==> src/rtl/rv64g_l1_pkg.sv <==
// Shared L1 cache definitions: PLRU FSM states, heap-tree index helpers and
// default geometry.
package rv64g_l1_pkg;

  localparam int DEF_SETS = 32;
  localparam int DEF_WAYS = 8;

  typedef enum logic [0:0] {
    PLRU_INIT = 1'b0,
    PLRU_RUN  = 1'b1
  } plru_state_e;

  function automatic int node_left(input int n);
    return 2 * n + 1;
  endfunction

  function automatic int node_right(input int n);
    return 2 * n + 2;
  endfunction

  function automatic int node_parent(input int n);
    return (n - 1) / 2;
  endfunction

endpackage

==> src/rtl/rv64g_l1_plru_pick.sv <==
// Combinational victim pick: lowest invalid way first, else PLRU tree walk.
// With RV64G_L1_PLRU_LOCK_EN defined, locked ways are never chosen.
module rv64g_l1_plru_pick
  import rv64g_l1_pkg::*;
#(
  parameter int WAYS  = DEF_WAYS,
  parameter int WAY_W = $clog2(WAYS)
) (
  input  logic [WAYS-2:0]  tree,
  input  logic [WAYS-1:0]  vmask,
  input  logic [WAYS-1:0]  lock_mask,
  output logic [WAY_W-1:0] way,
  output logic             none
);

  logic [WAYS-1:0] avail;

`ifdef RV64G_L1_PLRU_LOCK_EN
  assign avail = ~lock_mask;
`else
  logic unused_lock;
  assign avail       = '1;
  assign unused_lock = ^lock_mask;
`endif

  always_comb begin
    logic            found;
    logic            go_r;
    logic [WAYS-1:0] lmask;
    logic [WAYS-1:0] rmask;
    int              node;
    int              base;
    int              span;
    way   = '0;
    none  = 1'b0;
    found = 1'b0;
    go_r  = 1'b0;
    lmask = '0;
    rmask = '0;
    node  = 0;
    base  = 0;
    span  = WAYS;
    for (int i = 0; i < WAYS; i++) begin
      if (!found && !vmask[i] && avail[i]) begin
        way   = WAY_W'(i);
        found = 1'b1;
      end
    end
    if (!found) begin
      for (int lvl = 0; lvl < WAY_W; lvl++) begin
        span = span / 2;
        for (int i = 0; i < WAYS; i++) begin
          lmask[i] = (i >= base) && (i < base + span);
          rmask[i] = (i >= base + span) && (i < base + 2 * span);
        end
        // Steer around a subtree whose every way is locked.
        go_r = tree[node];
        if (go_r && ~|(avail & rmask))       go_r = 1'b0;
        else if (!go_r && ~|(avail & lmask)) go_r = 1'b1;
        if (go_r) begin
          base = base + span;
          node = node_right(node);
        end else begin
          node = node_left(node);
        end
      end
      way = WAY_W'(base);
    end
`ifdef RV64G_L1_PLRU_LOCK_EN
    if (~|avail) begin
      way  = '0;
      none = 1'b1;
    end
`endif
  end

endmodule

==> src/rtl/rv64g_l1_plru_gen.sv <==
// Per-set tree-PLRU state with init sweep, access update and registered victim
// response. Optional way locking under RV64G_L1_PLRU_LOCK_EN.
module rv64g_l1_plru_gen
  import rv64g_l1_pkg::*;
#(
  parameter int SETS    = DEF_SETS,
  parameter int WAYS    = DEF_WAYS,
  parameter int INDEX_W = $clog2(SETS),
  parameter int WAY_W   = $clog2(WAYS)
) (
  input  logic               clk_i,
  input  logic               rst_ni,
  input  logic               flush_i,
  output logic               ready_o,
  input  logic               acc_valid_i,
  input  logic [INDEX_W-1:0] acc_set_i,
  input  logic [WAY_W-1:0]   acc_way_i,
  input  logic               vreq_valid_i,
  input  logic [INDEX_W-1:0] vreq_set_i,
  input  logic [WAYS-1:0]    vreq_vmask_i,
  input  logic [WAYS-1:0]    lock_mask_i,
  output logic               vrsp_valid_o,
  output logic [WAY_W-1:0]   vrsp_way_o,
  output logic               vrsp_none_o
);

  plru_state_e        state;
  logic [INDEX_W-1:0] sweep;
  logic [WAYS-2:0]    mem [SETS];
  logic [WAYS-2:0]    acc_next;
  logic               acc_en;
  logic               vreq_en;
  logic [WAY_W-1:0]   pick_way;
  logic               pick_none;

  assign ready_o = (state == PLRU_RUN);
  assign acc_en  = acc_valid_i && ready_o && !flush_i;
  assign vreq_en = vreq_valid_i && ready_o && !flush_i;

  always_ff @(posedge clk_i or negedge rst_ni) begin
    if (!rst_ni) begin
      state <= PLRU_INIT;
      sweep <= '0;
    end else if (flush_i) begin
      state <= PLRU_INIT;
      sweep <= '0;
    end else if (state == PLRU_INIT) begin
      if (sweep == INDEX_W'(SETS - 1)) state <= PLRU_RUN;
      else                             sweep <= sweep + 1'b1;
    end
  end

  // Every node on the accessed path points at the sibling subtree.
  always_comb begin
    int node;
    logic b;
    acc_next = mem[acc_set_i];
    node     = 0;
    b        = 1'b0;
    for (int lvl = 0; lvl < WAY_W; lvl++) begin
      b              = acc_way_i[WAY_W-1-lvl];
      acc_next[node] = ~b;
      node           = b ? node_right(node) : node_left(node);
    end
  end

  // No reset on the array so it can map onto SRAM; the sweep clears it.
  always_ff @(posedge clk_i) begin
    if (state == PLRU_INIT) mem[sweep]     <= '0;
    else if (acc_en)        mem[acc_set_i] <= acc_next;
  end

  rv64g_l1_plru_pick #(
    .WAYS  (WAYS),
    .WAY_W (WAY_W)
  ) u_pick (
    .tree      (mem[vreq_set_i]),
    .vmask     (vreq_vmask_i),
    .lock_mask (lock_mask_i),
    .way       (pick_way),
    .none      (pick_none)
  );

  always_ff @(posedge clk_i or negedge rst_ni) begin
    if (!rst_ni) begin
      vrsp_valid_o <= 1'b0;
      vrsp_way_o   <= '0;
      vrsp_none_o  <= 1'b0;
    end else begin
      vrsp_valid_o <= vreq_en;
      if (vreq_en) begin
        vrsp_way_o  <= pick_way;
        vrsp_none_o <= pick_none;
      end
    end
  end

endmodule

==> config.mk <==
export PLATFORM = asap7
export DESIGN_NAME = rv64g_l1_plru_gen
export DESIGN_NICKNAME = d
export VERILOG_FILES = /design/src/rtl/rv64g_l1_pkg.sv /design/src/rtl/rv64g_l1_plru_pick.sv /design/src/rtl/rv64g_l1_plru_gen.sv
export SDC_FILE = /design/constraint.sdc
export NUM_CORES = 1
export LEC_CHECK = 0
export BUFFER_PORTS_ARGS = -buffer_cell BUFx4_ASAP7_75t_R
export CORE_MARGIN = 1
export CORE_UTILIZATION = 41
export CORNER = WC
export CTS_CLUSTER_DIAMETER = 8
export DETAILED_ROUTE_END_ITERATION = 16
export SLEW_MARGIN = 5
export SYNTH_ARGS = -nofsm -noshare
export SYNTH_HDL_FRONTEND = slang
export SYNTH_HIERARCHICAL = 1
export SYNTH_MINIMUM_KEEP_SIZE = 0
export SYNTH_SLANG_ARGS = --single-unit
==> constraint.sdc <==
# times in ps, capacitances in fF
create_clock -name clk_i -period 1000 [get_ports clk_i]
set_clock_uncertainty 10 [all_clocks]
set_input_delay 150 -clock clk_i [delete_from_list [all_inputs] [get_ports clk_i]]
set_output_delay 150 -clock clk_i [all_outputs]
set_load 2 [all_outputs]
==> asap7_excerpts/config.mk <==
# Excerpt of asap7/config.mk
# A value set with ?= is a default, which the design's own settings replace.
export DONT_USE_CELLS          = *x1p*_ASAP7* *xp*_ASAP7*
export DONT_USE_CELLS          += SDF* ICG*
export PLACE_DENSITY ?= 0.60
export MIN_ROUTING_LAYER       ?= M2
export MIN_CLK_ROUTING_LAYER   ?= M4
export MAX_ROUTING_LAYER       ?= M7
==> asap7_excerpts/tech.lef <==
# Excerpt of asap7/lef/asap7_tech_1x_201209.lef
LAYER M2
  TYPE ROUTING ;
  DIRECTION HORIZONTAL ;
  WIDTH 0.018 ;
  PITCH 0.045 0.036 ;
END M2
LAYER M3
  TYPE ROUTING ;
  DIRECTION VERTICAL ;
  PITCH 0.036 ;
  WIDTH 0.018 ;
END M3
LAYER M4
  TYPE ROUTING ;
  DIRECTION HORIZONTAL ;
  PITCH 0.048 ;
  WIDTH 0.024 ;
END M4
LAYER M5
  TYPE ROUTING ;
  DIRECTION VERTICAL ;
  PITCH 0.048 ;
  WIDTH 0.024 ;
END M5
LAYER M6
  TYPE ROUTING ;
  DIRECTION HORIZONTAL ;
  PITCH 0.064 ;
  WIDTH 0.032 ;
END M6
LAYER M7
  TYPE ROUTING ;
  DIRECTION VERTICAL ;
  PITCH 0.064 ;
  WIDTH 0.032 ;
  TYPE ROUTING ;
  DIRECTION VERTICAL ;
END M7
# Excerpt of asap7/lef/asap7sc7p5t_28_R_1x_220121a.lef
SITE asap7sc7p5t
  CLASS CORE ;
  SIZE 0.054 BY 0.270 ;
END asap7sc7p5t
==> asap7_excerpts/setRC.tcl <==
# Excerpt of asap7/setRC.tcl
# Resistance in kohm and capacitance in fF, per um of wire. Final timing uses extracted values instead.
set_layer_rc -layer M2 -resistance 4.62311E-02 -capacitance 1.84542E-01
set_layer_rc -layer M3 -resistance 3.63251E-02 -capacitance 1.53955E-01
set_layer_rc -layer M4 -resistance 2.03083E-02 -capacitance 1.89434E-01
set_layer_rc -layer M5 -resistance 1.93005E-02 -capacitance 1.71593E-01
set_layer_rc -layer M6 -resistance 1.18619E-02 -capacitance 1.76146E-01
set_layer_rc -layer M7 -resistance 1.25311E-02 -capacitance 1.47030E-01
set_wire_rc -signal -resistance 3.23151E-02 -capacitance 1.73323E-01
set_wire_rc -clock -resistance 5.13971E-02 -capacitance 1.44549E-01
==> asap7_excerpts/cells.lib <==
/* Excerpt of the cell library that the flow read, with its values unchanged. Cells: for some kinds
   of gate, the type with the most total area after synthesis of run 1. Some cells of the worst
   setup path after layout of run 1 are included. Some of that path's arcs have their delay table,
   in full. Of an arc's conditions, only those that set its delay on the path are kept. Further
   tables are examples, with their first few index points only. Units and nominal conditions, the
   same in each file, are given once. Other cells, attributes and tables are omitted. */
/* asap7/lib/NLDM/asap7sc7p5t_AO_RVT_SS_nldm_211120.lib.gz */
library (asap7sc7p5t_AO_RVT_SS_nldm_211120) {
  delay_model : table_lookup;
  capacitive_load_unit (1,ff);
  leakage_power_unit : "1pW";
  time_unit : "1ps";
  voltage_unit : "1V";
  input_threshold_pct_fall : 50;
  input_threshold_pct_rise : 50;
  nom_temperature : 100;
  nom_voltage : 0.63;
  output_threshold_pct_fall : 50;
  output_threshold_pct_rise : 50;
  slew_lower_threshold_pct_fall : 10;
  slew_lower_threshold_pct_rise : 10;
  slew_upper_threshold_pct_fall : 90;
  slew_upper_threshold_pct_rise : 90;
  operating_conditions (PVT_0P63V_100C) {
    process : 1;
    temperature : 100;
    voltage : 0.63;
  }
  lu_table_template (delay_template_7x7_x1) {
    variable_1 : input_net_transition;
    variable_2 : total_output_net_capacitance;
  }
  cell (AO21x1_ASAP7_75t_R) {
    area : 0.08748;
    pin (Y) {
      direction : output;
      function : "(A1 * A2) + (B)";
      timing () {
        related_pin : "B";
        timing_sense : positive_unate;
        timing_type : combinational;
        when : "(!A1 * A2)";
        cell_fall (delay_template_7x7_x1) {
          index_1 ("5, 10, 20, 40, 80, 160, 320");
          index_2 ("0.72, 1.44, 2.88, 5.76, 11.52, 23.04, 46.08");
          values ( \
            "31.2939, 35.9284, 43.8623, 58.3496, 86.4216, 142.189, 253.517", \
            "32.5565, 37.1781, 45.1118, 59.6041, 87.6796, 143.442, 254.774", \
            "34.9007, 39.5338, 47.4676, 61.9615, 90.0488, 145.816, 257.153", \
            "39.6074, 44.2429, 52.202, 66.7101, 94.7986, 150.574, 261.908", \
            "46.4002, 51.3717, 59.6695, 74.382, 102.516, 158.295, 269.628", \
            "56.1711, 61.4026, 69.9784, 84.9869, 113.421, 169.265, 280.581", \
            "69.7435, 75.4813, 84.6152, 100.108, 128.731, 184.926, 296.471" \
          );
        }
      }
    }
    pin (A1) {
      direction : input;
      capacitance : 0.514506;
    }
    pin (A2) {
      direction : input;
      capacitance : 0.528252;
    }
    pin (B) {
      direction : input;
      capacitance : 0.529141;
    }
  }
}
/* asap7/lib/NLDM/asap7sc7p5t_OA_RVT_SS_nldm_211120.lib.gz */
library (asap7sc7p5t_OA_RVT_SS_nldm_211120) {
  cell (OA211x2_ASAP7_75t_R) {
    area : 0.11664;
    leakage_power () {
      value : 2244.72;
    }
    pin (Y) {
      direction : output;
      function : "(A1 * B * C) + (A2 * B * C)";
    }
    pin (A1) {
      direction : input;
      capacitance : 0.452518;
    }
    pin (A2) {
      direction : input;
      capacitance : 0.481403;
    }
    pin (B) {
      direction : input;
      capacitance : 0.364942;
    }
    pin (C) {
      direction : input;
      capacitance : 0.375156;
    }
  }
}
/* asap7/lib/NLDM/asap7sc7p5t_SEQ_RVT_SS_nldm_220123.lib */
library (asap7sc7p5t_SEQ_RVT_SS_nldm_220123) {
  power_lut_template (passive_power_template_7x1) {
    variable_1 : input_transition_time;
  }
  cell (DFFHQNx1_ASAP7_75t_R) {
    area : 0.2916;
    leakage_power () {
      value : 3148.24;
    }
    pin (QN) {
      direction : output;
      function : "IQN";
    }
    pin (CLK) {
      direction : input;
      capacitance : 0.446638;
      internal_power () {
        when : "(!D * !QN)";
        fall_power (passive_power_template_7x1) {
          index_1 ("5, 10");
          values ( \
            "0.451302, 0.449199" \
          );
        }
      }
    }
    pin (D) {
      direction : input;
      capacitance : 0.524726;
    }
    ff (IQN,IQNN) {
      clocked_on : "CLK";
      next_state : "!D";
    }
  }
}
/* asap7/lib/NLDM/asap7sc7p5t_SIMPLE_RVT_SS_nldm_211120.lib.gz */
library (asap7sc7p5t_SIMPLE_RVT_SS_nldm_211120) {
  lu_table_template (delay_template_7x7_x1) {
    variable_1 : input_net_transition;
    variable_2 : total_output_net_capacitance;
  }
  cell (AND3x1_ASAP7_75t_R) {
    area : 0.08748;
    pin (Y) {
      direction : output;
      function : "(A * B * C)";
      timing () {
        related_pin : "B";
        timing_sense : positive_unate;
        timing_type : combinational;
        cell_fall (delay_template_7x7_x1) {
          index_1 ("5, 10, 20, 40, 80, 160, 320");
          index_2 ("0.72, 1.44, 2.88, 5.76, 11.52, 23.04, 46.08");
          values ( \
            "21.2872, 25.2997, 32.601, 46.6957, 74.6211, 130.326, 241.637", \
            "23.0361, 27.0457, 34.3671, 48.4684, 76.4043, 132.106, 243.427", \
            "26.694, 30.712, 38.0448, 52.1525, 80.0903, 135.803, 247.126", \
            "32.9208, 37.0478, 44.3985, 58.5406, 86.488, 142.225, 253.532", \
            "41.2088, 45.5253, 53.1073, 67.4023, 95.4054, 151.091, 262.417", \
            "51.7763, 56.5005, 64.3904, 78.7913, 106.837, 162.709, 273.983", \
            "64.6743, 69.9823, 78.302, 93.1438, 121.319, 177.171, 288.703" \
          );
        }
      }
    }
    pin (A) {
      direction : input;
      capacitance : 0.548668;
    }
    pin (B) {
      direction : input;
      capacitance : 0.511133;
    }
    pin (C) {
      direction : input;
      capacitance : 0.510343;
    }
  }
  cell (NAND2x1_ASAP7_75t_R) {
    area : 0.08748;
    leakage_power () {
      value : 1019.9;
    }
    pin (Y) {
      direction : output;
      function : "(!A) + (!B)";
    }
    pin (A) {
      direction : input;
      capacitance : 0.924899;
    }
    pin (B) {
      direction : input;
      capacitance : 0.924444;
    }
  }
  cell (OR3x1_ASAP7_75t_R) {
    area : 0.08748;
    pin (Y) {
      direction : output;
      function : "(A) + (B) + (C)";
      timing () {
        related_pin : "C";
        timing_sense : positive_unate;
        timing_type : combinational;
        cell_fall (delay_template_7x7_x1) {
          index_1 ("5, 10, 20, 40, 80, 160, 320");
          index_2 ("0.72, 1.44, 2.88, 5.76, 11.52, 23.04, 46.08");
          values ( \
            "43.1336, 48.6578, 57.6897, 73.1781, 101.795, 157.706, 269.092", \
            "44.2832, 49.8127, 58.8612, 74.3498, 102.966, 158.86, 270.26", \
            "46.2898, 51.8108, 60.8392, 76.32, 104.954, 160.882, 272.265", \
            "49.9615, 55.4759, 64.4735, 79.9924, 108.598, 164.506, 275.89", \
            "55.8616, 61.5917, 70.8082, 86.4769, 115.17, 171.063, 282.463", \
            "63.9555, 70.0792, 79.7669, 95.8531, 124.937, 181.136, 292.48", \
            "75.9836, 82.5547, 92.858, 109.67, 139.301, 195.703, 307.468" \
          );
        }
      }
    }
    pin (A) {
      direction : input;
      capacitance : 0.549179;
    }
    pin (B) {
      direction : input;
      capacitance : 0.510903;
    }
    pin (C) {
      direction : input;
      capacitance : 0.511424;
    }
  }
}
# == Use of the excerpt's cells after synthesis of run 1 ==
# synth_cells_by_type
cell_type,count,area_um2
DFFHQNx1,224,65.318
NAND2x1,252,22.045
OA211x2,186,21.695
AO21x1,188,16.446
OR3x1,58,5.074
AND3x1,19,1.662
other types (35),840,76.399
all cells,1767,208.640

# == Slew, load and delay along the final worst setup path of run 1 ==
# Loads are pin plus wire capacitance. Wire resistance can move a delay away from a plain table lookup.
# layout_launch
kind,in2reg
input_arrival_ps,150.0
# layout_arcs
cell_type,pins,edge_in_out,wire_delay_in_ps,input_transition_ps,fanout,load_fF,arc_delay_ps
BUFx4,A to Y,rise to rise,0.0,0.1,40,33.15,68.1
INVx2,A to Y,rise to fall,9.2,145.6,34,27.37,118.9
BUFx6f,A to Y,fall to fall,4.3,171.2,23,17.50,74.6
OA211x2,C to Y,fall to fall,0.9,45.4,1,0.59,66.0
OR3x1,B to Y,fall to fall,0.0,20.0,1,0.62,44.9
AND3x1,B to Y,fall to fall,0.0,19.5,1,1.58,31.1
OR3x1,C to Y,fall to fall,0.3,25.8,1,1.64,54.0
OA21x2,B to Y,fall to fall,0.3,29.3,3,1.70,34.4
AND2x2,A to Y,fall to fall,0.0,19.2,1,0.60,31.8
AO21x1,B to Y,fall to fall,0.0,11.3,1,1.16,35.6
OR3x1,C to Y,fall to fall,0.2,19.6,1,0.62,45.4
AO32x1,A3 to Y,fall to fall,0.1,17.6,1,0.69,47.6
AO21x1,A1 to Y,fall to fall,0.1,18.0,1,0.62,32.7
# layout_capture
t_arrival_ps,850.9
t_required_ps,1104.8
setup_slack_ps,253.9

==> flow_metrics.tcl, run 1 <==
set metrics [dict create \
    status "finished clean" \
    gp_congestion 0.6193 \
    tightest_slew_ps 266.8 \
    rsz0062_at_grt "false" \
    p_clk_share_pct 42.4 \
    final_util_pct 43.15 \
    clock_path_buffers 3 \
    syn-mean-instance-area_um2 0.1181 \
    synth-simple-area-share_pct 27.28 \
    end_kind "register" \
    clkLatencyLatePin_ps 132 \
    clk_pin_slew_ps 20 \
    worst_setup_path_start_kind "input port" \
    path_max_fanout 40 \
    post-cts-setup-buffers 0 \
    ys_seq_elements 235 \
    initial_core_util_pct 41.35 \
    worstPathRequired_ps 1105 \
    cts_resized 0 \
    hp-class "input port to async pin" \
    final_common_cell "NAND2x1" \
    antennaDiodeCount 0 \
    num_vias 16060 \
    io_pins 40 \
    synth_compound_area_share_pct 29.20 \
    ys_warn_count 33 \
    fin_tns_setup_ps 0 \
    period_minus_slack_ps 746.1 \
    critPathArrivalTime_ps 851 \
    clock.fmax_mhz 1340 \
    intPower_mw 0.4137 \
    swShare_pct 27.16 \
    hold_viol 0 \
    drive_gt1_share_pct 35.71 \
    drv_slew 0 \
    setup_violations 0 \
    first_iter_violations 394 \
    firstDrtPassIters 4 \
    die_h_um 24.56 \
    track_usage_pct 10.89 \
    clock_tree.root_cell "BUFx8" \
    async_flop_share_pct 4.681 \
    die_area_um2 603.1 \
    maxSlewHeadroom_pct 16.63 \
    synthAdderAreaFrac_pct 0 \
    max-cap-violations 0 \
    power_density_mw_per_mm2 2626 \
    syn_area_um2 208.6 \
    combPwrFrac_pct 15.4 \
    numCtsBuffers 23 \
    coreArea_um2 504.6 \
    power.leakage_nw 2797 \
    cts_tree "built" \
    nFillCells 2591 \
    cts.sinks 235 \
    routed_wl_mm 5.689 \
    synth-main-ff-cell "DFFHQNx1" \
    grt_pass1_wl_mm 8.139 \
    place_hpwl_mm 3.717 \
    grt_pass1_vias 13520 \
    p_sw_mw 0.1553 \
    ant_nets 0 \
    via_per_inst 8.506 \
    drc 0 \
    finalCritPeriodShare_pct 74.61 \
    crit_type "input port to register" \
    wl_per_cell_um 3.013 \
    synth_xor_xnor_area_share_pct 0.07687 \
    numPortBuffers 31 \
    final_cell_mix "252 x NAND2x1, 224 x DFFHQNx1, 189 x INVx1" \
    rows 83 \
    grt_overflow 0 \
    fp.dieW_um 24.56 \
    pwr-share-seq_pct 42.2 \
    peakVddDrop_uv 1332 \
    syn_to_final_growth_pct 4.367 \
    synth_cell_type_count 41 \
    grt_max_degree 87 \
    drt-m2-wl_mm 2.259 \
    ys_seq_area_share_pct 33.31 \
    dr_wl_m3_mm 2.736 \
    synth_comb_area_leader "compound AO/OA/AOI/OAI gates" \
    cts-hold-fix-buffers 0 \
    wl_m4_um 608 \
    h-tree-depth 1 \
    nNetsFinal 1741 \
    synth_cells 1767 \
]
## worst paths after layout
kind	from	end	slack (ps)	cells after the start
setup / recovery	vreq_set_i[0]	vrsp_way_o[0]	254	13
hold / removal	rst_ni	vrsp_way_o[2]	13	1
setup reg to reg	ready_o	mem[13][4]	302	7
hold reg to reg	mem[21][0]	mem[21][0]	87	2
max in group asynchronous	rst_ni	sweep[3]	944	1
min in group clk_i	flush_i	sweep[4]	35	2
## kinds of logic (layout without fill, tap and decap cells)
kind of cell | count (synthesis) | after routing
AO/OA/AOI/OAI | 555 | 555
flip-flops | 235 | 235
XOR/XNOR | 1 | 1
buffers and inverters | 341 | 286
AND/OR/NAND/NOR | 633 | 633
other | 2 | 12
## Yosys cell counts, types with 3 or more instances
master         n  area [um2]
DFFHQNx1     224       65.32
BUFx3         19       1.662
AND2x4         3      0.4374
OA21x2        78       7.961
BUFx12f        3      0.7873
AOI21x1       11       1.283
AND3x1        19       1.662
AO221x1        4      0.5832
BUFx2        112       8.165
OR2x2          6      0.5249
BUFx4f         4      0.4666
AO22x2        60       8.748
AND4x1        38       3.878
NOR2x1        51       4.461
INVx1        191       8.354
OA33x2        11       1.604
AND2x2       162       14.17
AO32x1         4      0.4666
OR4x1         38       3.878
OA211x2      186       21.70
BUFx6f        10       1.458
DFFASRHQNx1   11       4.170
AO21x1       188       16.45
AOI22x1        3      0.4374
OR3x1         58       5.074
AO22x1         4      0.5249
NAND2x1      252       22.04
## power by group through the flow
stage / registers, mW / clock network, mW / logic, mW
floorplan: 0.247 / 0 / 0.0751
global placement: 0.248 / 0 / 0.0863
detailed placement: 0.248 / 0 / 0.0866
CTS: 0.241 / 0.243 / 0.0870
global route: 0.242 / 0.251 / 0.0911
finish: 0.241 / 0.242 / 0.0882
## layer usage
layer  track usage (%)  vias to the layer above  part of all wire [%]
M4               2.982                       89                    11
M6                   0                        0                     0
M7                   0                        -                     0
M5               1.393                        0                   1.5
M1                   -                     5938                     -
M2               26.11                     8955                    40
M3               22.32                     1078                    48
## flip-flops by register name, indices dropped and copies added, names as in the netlist
name	flops
vrsp_way_o	3
mem	224
vrsp_valid_o	1
vrsp_none_o	1
ready_o	1
sweep	5
## area by class of cell
| cell class | instances | area (um2) | share of cell area (%) |
|---|---|---|---|
| Tie cell | 12 | 0.5249 | 0.2410 |
| Clock inverter | 13 | 2.989 | 1.373 |
| Clock buffer | 27 | 7.902 | 3.629 |
| Multi-Input combinational cell | 1189 | 118.0 | 54.20 |
| Tap cell | 166 | 4.841 | 2.223 |
| Inverter | 192 | 8.442 | 3.877 |
| Sequential cell | 235 | 69.49 | 31.91 |
| Timing Repair Buffer | 54 | 5.540 | 2.544 |
## worst max-delay path: stages
cell     delay (ps)
BUFx4            68
INVx2           119
BUFx6f           75
OA211x2          66
OR3x1            45
AND3x1           31
OR3x1            54
OA21x2           34
AND2x2           32
AO21x1           36
OR3x1            45
AO32x1           48
AO21x1           33
## metrics by stage
step | instance area (um2) | hold slack [ps] | total power [mW] | std cells | setup WS [ps]
global route | 217.8 | 6.429 | 0.5842 | 1888 | 243.6
CTS | 217.8 | 8.526 | 0.5719 | 1888 | 264.3
floorplan | 209.1 | 81.03 | 0.3220 | 1777 | 263.2
global placement | 206.9 | 86.79 | 0.3342 | 1848 | 132.8
detailed placement | 206.9 | 87.36 | 0.3345 | 1848 | 133.9
finish | 217.8 | 13.06 | 0.5718 | 1888 | 253.9
No activity file was read; power rests on OpenSTA's default activity.
==> run 2, diff against run 1 <==
- ABC_AREA: default -> 1
- clock period: 1000 -> 650 ps (I/O delays scaled with it)
==> flow_metrics.tcl, run 2 <==
set metrics [dict create \
    period_minus_slack_ps 624.0 \
    ys_warn_count 33 \
    netlist_top_cells_area "DFFHQNx1 29%, AOI21x1 15%, OAI21x1 8.3%" \
    final_util_pct 45.11 \
    worst_setup_path_start_kind "register" \
    place_area_um2 228.6 \
    syn_to_final_growth_pct 8.304 \
    die_area_um2 638.4 \
    num_vias 15870 \
    final_cell_mix "286 x AOI21x1, 224 x DFFHQNx1, 206 x INVx1" \
    grt_pass1_vias 14210 \
    p_clk_share_pct 39.3 \
    coreArea_um2 532.9 \
    power.leakage_nw 2955 \
    cts.sinks 235 \
    end_kind "register" \
    post-cts-setup-buffers 0 \
    io_pins 40 \
    ys_seq_elements 235 \
    top_register "mem" \
    worstPathRequired_ps 738 \
    grt_max_degree 49 \
    clock_tree.root_cell "BUFx8" \
    finalCritPeriodShare_pct 96.01 \
    max-cap-violations 0 \
    clk_pin_slew_ps 21 \
    numPortBuffers 31 \
    synth_cell_type_count 33 \
    status "finished clean" \
    die_h_um 25.27 \
    grt_pass1_wl_mm 8.244 \
    ant_nets 0 \
    clkLatencyLatePin_ps 137 \
    nNetsFinal 1933 \
    power_density_mw_per_mm2 3885 \
    numCtsBuffers 22 \
    power_mw 0.9339 \
    syn-mean-instance-area_um2 0.1187 \
    critPathArrivalTime_ps 713 \
    clock_path_buffers 3 \
    largest_reg_flops 224 \
    fin_tns_setup_ps 0 \
    yosysMostFrequentCell "AOI21x1" \
    maxSlewHeadroom_pct 35.29 \
    cts_resized 0 \
    tightest_slew_ps 207.1 \
    gp_congestion 0.5870 \
    crit_type "register to register" \
    swShare_pct 29.71 \
    async_flop_share_pct 4.681 \
    timing.rr.start "ready_o" \
    track_usage_pct 10.28 \
    fin_area_um2 240.4 \
    yosys.area.top_type "DFFHQNx1" \
    netlist_top_cells_count "286 x AOI21x1, 224 x DFFHQNx1, 210 x INVx1" \
    cts-hold-fix-buffers 3 \
    via_per_inst 7.612 \
    drc 0 \
    wl_per_cell_um 2.615 \
    hp-class "input port to register" \
    synth_cells 1870 \
    combPwrFrac_pct 19.5 \
    synthDominantCellAreaShare_pct 29.43 \
    setup_ws_ps 25.96 \
    rsz0062_at_grt "false" \
    rows 85 \
    h-tree-depth 1 \
    pwr-share-seq_pct 41.2 \
    fp.dieW_um 25.27 \
    syn_area_um2 221.9 \
    place_hpwl_mm 3.983 \
    intPower_mw 0.6535 \
    reg_top3 "mem x224, sweep x5, vrsp_way_o x3" \
    grt_overflow 0 \
    cts_tree "built" \
    peakVddDrop_uv 1442 \
    drive_gt1_share_pct 27.31 \
    hold_viol 0 \
    first_iter_violations 289 \
    p_sw_mw 0.2775 \
    routed_wl_mm 5.452 \
    worstHoldStart "vreq_valid_i" \
    antennaDiodeCount 0 \
    drv_slew 0 \
    ys_seq_area_share_pct 31.31 \
    startpoint "ready_o" \
    setup_violations 0 \
    path_max_fanout 17 \
    synth-main-ff-cell "DFFHQNx1" \
    initial_core_util_pct 41.65 \
    firstDrtPassIters 4 \
    clock.fmax_mhz 1602 \
    place_ws_ps 22.58 \
    final_common_cell "AOI21x1" \
]
## run 2: changes by cell type in the layout (fill, tap and decap cells not counted), moves of 58 or more
| cell | change |
|---|---|
| OA211x2 | -186 |
| AOI21x1 | +275 |
| OAI21x1 | +156 |
| NOR2x1 | +81 |
| OR3x1 | -58 |
| NAND2x1 | -132 |
| AO22x2 | -60 |
## run 2: kinds of logic (layout without fill, tap and decap cells)
logic type,count (synthesis),after routing,share of synthesized area (%)
buf+inv,367,402,9.670
compound gates,776,776,38.19
simple gates,490,490,20.79
other cells,2,12,0.03942
flops,235,235,31.31
## run 2: final timing paths
path / slack, ps / cells past startpoint / to
max reg2reg: 26 / 11 / mem[29][2]
min: 13 / 2 / vrsp_valid_o
min reg2reg: 83 / 2 / mem[0][0]
max in group asynchronous: 565 / 4 / sweep[1]
max: 26 / 11 / mem[29][2]
min in group asynchronous: 31 / 4 / vrsp_none_o
## run 2: power groups by stage
stage                     clock network, mW  registers (mW)  logic [mW]
after global routing                  0.385           0.386       0.191
after detailed placement                  0           0.395       0.181
after global placement                    0           0.395       0.179
after CTS                             0.372           0.385       0.182
final                                 0.367           0.385       0.182
after floorplan                           0           0.392       0.154
## run 2: through the flow
stage          cells  hold slack, ps
3_5_place_dp    2041           83.18
3_3_place_gp    2041           82.95
6_report        2085           13.24
2_1_floorplan   1880           59.25
4_1_cts         2084           2.447
5_1_grt         2085           5.953
## run 2: per-layer routing
layer / wire length, um / part of all wire, % / up-vias / track usage, %
M3: 2708 / 50 / 746 / 21.46
M1: - / - / 6125 / -
M7: 0 / 0 / - / 0
M5: 106 / 1.9 / 0 / 1.414
M4: 429 / 7.9 / 74 / 1.834
M2: 2208 / 40 / 8925 / 24.95
M6: 0 / 0 / 0 / 0
## run 2: area by class of cell
class	instances	area, um2
Clock buffer	27	7.523
Clock inverter	13	3.966
Fill cell	2743	292.5
Inverter	245	11.39
Multi-Input combinational cell	1266	130.9
Sequential cell	235	69.49
Tap cell	170	4.957
Tie cell	12	0.5249
Timing Repair Buffer	117	11.62
## run 2: critical path, cell delays in order, from the launching register on
cell and delay [ps]:
DFFASRHQNx1 109, INVx4 21, AND3x1 57, BUFx6f 50
NAND2x1 22, OAI21x1 18, OR2x2 50, NOR2x2 55
BUFx2 69, NAND2x2 47, INVx2 46, AOI21x1 25
==> run 3, diff against run 2 <==
- CORE_ASPECT_RATIO: default -> 0.9
- CORE_MARGIN: 1 -> default
==> flow_metrics.tcl, run 3 (synthesized netlist as in run 2, its figures left out) <==
set metrics [dict create \
    power_density_mw_per_mm2 3914 \
    clk_pin_slew_ps 23 \
    r2r_slack_ps 46 \
    finalCritPeriodShare_pct 92.94 \
    clock.fmax_mhz 1655 \
    drv_slew 0 \
    place_area_um2 227.9 \
    via_per_inst 7.778 \
    grt_pass1_vias 14020 \
    nFillCells 2696 \
    final_common_cell "AOI21x1" \
    timing.rr.start "ready_o" \
    hp-class "input port to async pin" \
    final_cell_mix "286 x AOI21x1, 224 x DFFHQNx1, 206 x INVx1" \
    hold_viol 0 \
    path_max_fanout 19 \
    power.leakage_nw 2952 \
    fp.dieW_um 26.52 \
    startpoint "ready_o" \
    num_vias 16060 \
    post-cts-setup-buffers 0 \
    max-cap-violations 0 \
    grt_overflow 0 \
    firstDrtPassIters 3 \
    antennaDiodeCount 0 \
    r2r_end "mem[17][2]" \
    track_usage_pct 10.23 \
    cts.sinks 235 \
    setup_violations 0 \
    status "finished clean" \
    rsz0062_at_grt "false" \
    ant_nets 0 \
    end_kind "register" \
    coreArea_um2 535.0 \
    numCtsBuffers 20 \
    cts-hold-fix-buffers 3 \
    crit_type "register to register" \
    gp_congestion 0.5917 \
    routed_wl_mm 5.480 \
    cts_tree "built" \
    nNetsFinal 1923 \
    peakVddDrop_uv 2168 \
    first_iter_violations 227 \
    r2r_cells 10 \
    cts_resized 0 \
    setup_ws_ps 45.91 \
    syn_to_final_growth_pct 7.719 \
    numPortBuffers 31 \
    drc 0 \
    place_hpwl_mm 3.900 \
    place_ws_ps 19.93 \
    io_pins 40 \
    largest_reg_flops 224 \
    die_h_um 24.07 \
    grt_pass1_wl_mm 8.192 \
    period_minus_slack_ps 604.1 \
    rows 81 \
    clock_tree.root_cell "BUFx8" \
    maxSlewHeadroom_pct 31.18 \
    initial_core_util_pct 41.48 \
    critPathArrivalTime_ps 693 \
    drive_gt1_share_pct 26.85 \
    die_area_um2 638.5 \
    grt_max_degree 41 \
    clock_path_buffers 3 \
    worstPathRequired_ps 739 \
    wl_per_cell_um 2.654 \
    worst_setup_path_start_kind "register" \
    fin_tns_setup_ps 0 \
    fin_area_um2 239.1 \
    reg_top3 "mem x224, sweep x5, vrsp_way_o x3" \
    h-tree-depth 1 \
    tightest_slew_ps 220.2 \
    clkLatencyLatePin_ps 132 \
    top_register "mem" \
    worst_setup_path_endpoint "mem[17][2]" \
]
[run 3: cell types whose count changed in the layout (fill, tap and decap cells not counted), moves of 2 or more]
| cell | previous run | this run |
|---|---|---|
| BUFx2 | 42 | 30 |
| CKINVDCx6p67 | 6 | 3 |
| BUFx24 | 1 | 3 |
| CKINVDCx8 | 3 | 1 |
| INVx5 | 0 | 2 |
[run 3: where the power goes]
group | switching [mW] | internal [mW]
Sequential | 0.0170 | 0.367
Clock | 0.155 | 0.215
Combinational | 0.100 | 0.0794
Total | 0.272 | 0.661
[run 3: per-stage QoR]
step	total power [mW]	cells	hold slack [ps]	utilization (%)
final	0.9358	2065	13.51	44.69
after global routing	0.9611	2065	9.146	44.69
after CTS	0.9380	2065	9.169	44.69
after detailed placement	0.5754	2026	83.48	42.60
after global placement	0.5739	2026	83.13	42.60
after floorplan	0.5464	1880	59.25	-
[run 3: worst min path at each step]
stage	endpoint
finish	vrsp_way_o[1]
global route	vrsp_way_o[0]
CTS	ready_o
detailed placement	mem[1][0]
global placement	mem[1][0]
floorplan	ready_o
[run 3: critical path: stages (launching register included)]
cell         delay (ps)
DFFASRHQNx1         111
INVx4                22
AND3x1               43
BUFx6f               44
NAND2x1              22
OAI21x1              19
OR2x2                50
NOR2x2               64
NAND2x2              92
INVx1                64
AOI21x1              25
[run 3: cell type report]
| class | instances | area (um2) | share of cell area [%] |
|---|---|---|---|
| Tie cell | 12 | 0.5249 | 0.2196 |
| Inverter | 245 | 11.39 | 4.763 |
| Clock buffer | 25 | 7.815 | 3.269 |
| Timing Repair Buffer | 109 | 11.10 | 4.641 |
| Multi-Input combinational cell | 1266 | 130.9 | 54.75 |
| Tap cell | 162 | 4.724 | 1.976 |
| Sequential cell | 235 | 69.49 | 29.07 |
| Clock inverter | 11 | 3.135 | 1.311 |
[run 3: layer usage]
metal  wire length (um)  vias to the layer above  track usage [%]
M1                    -                     6103                -
M3                 2573                      809            20.00
M4                  496                       77            1.920
M6                    0                        0                0
M2                 2324                     9072            26.66
M5                   86                        0            1.132
M7                    0                        -                0
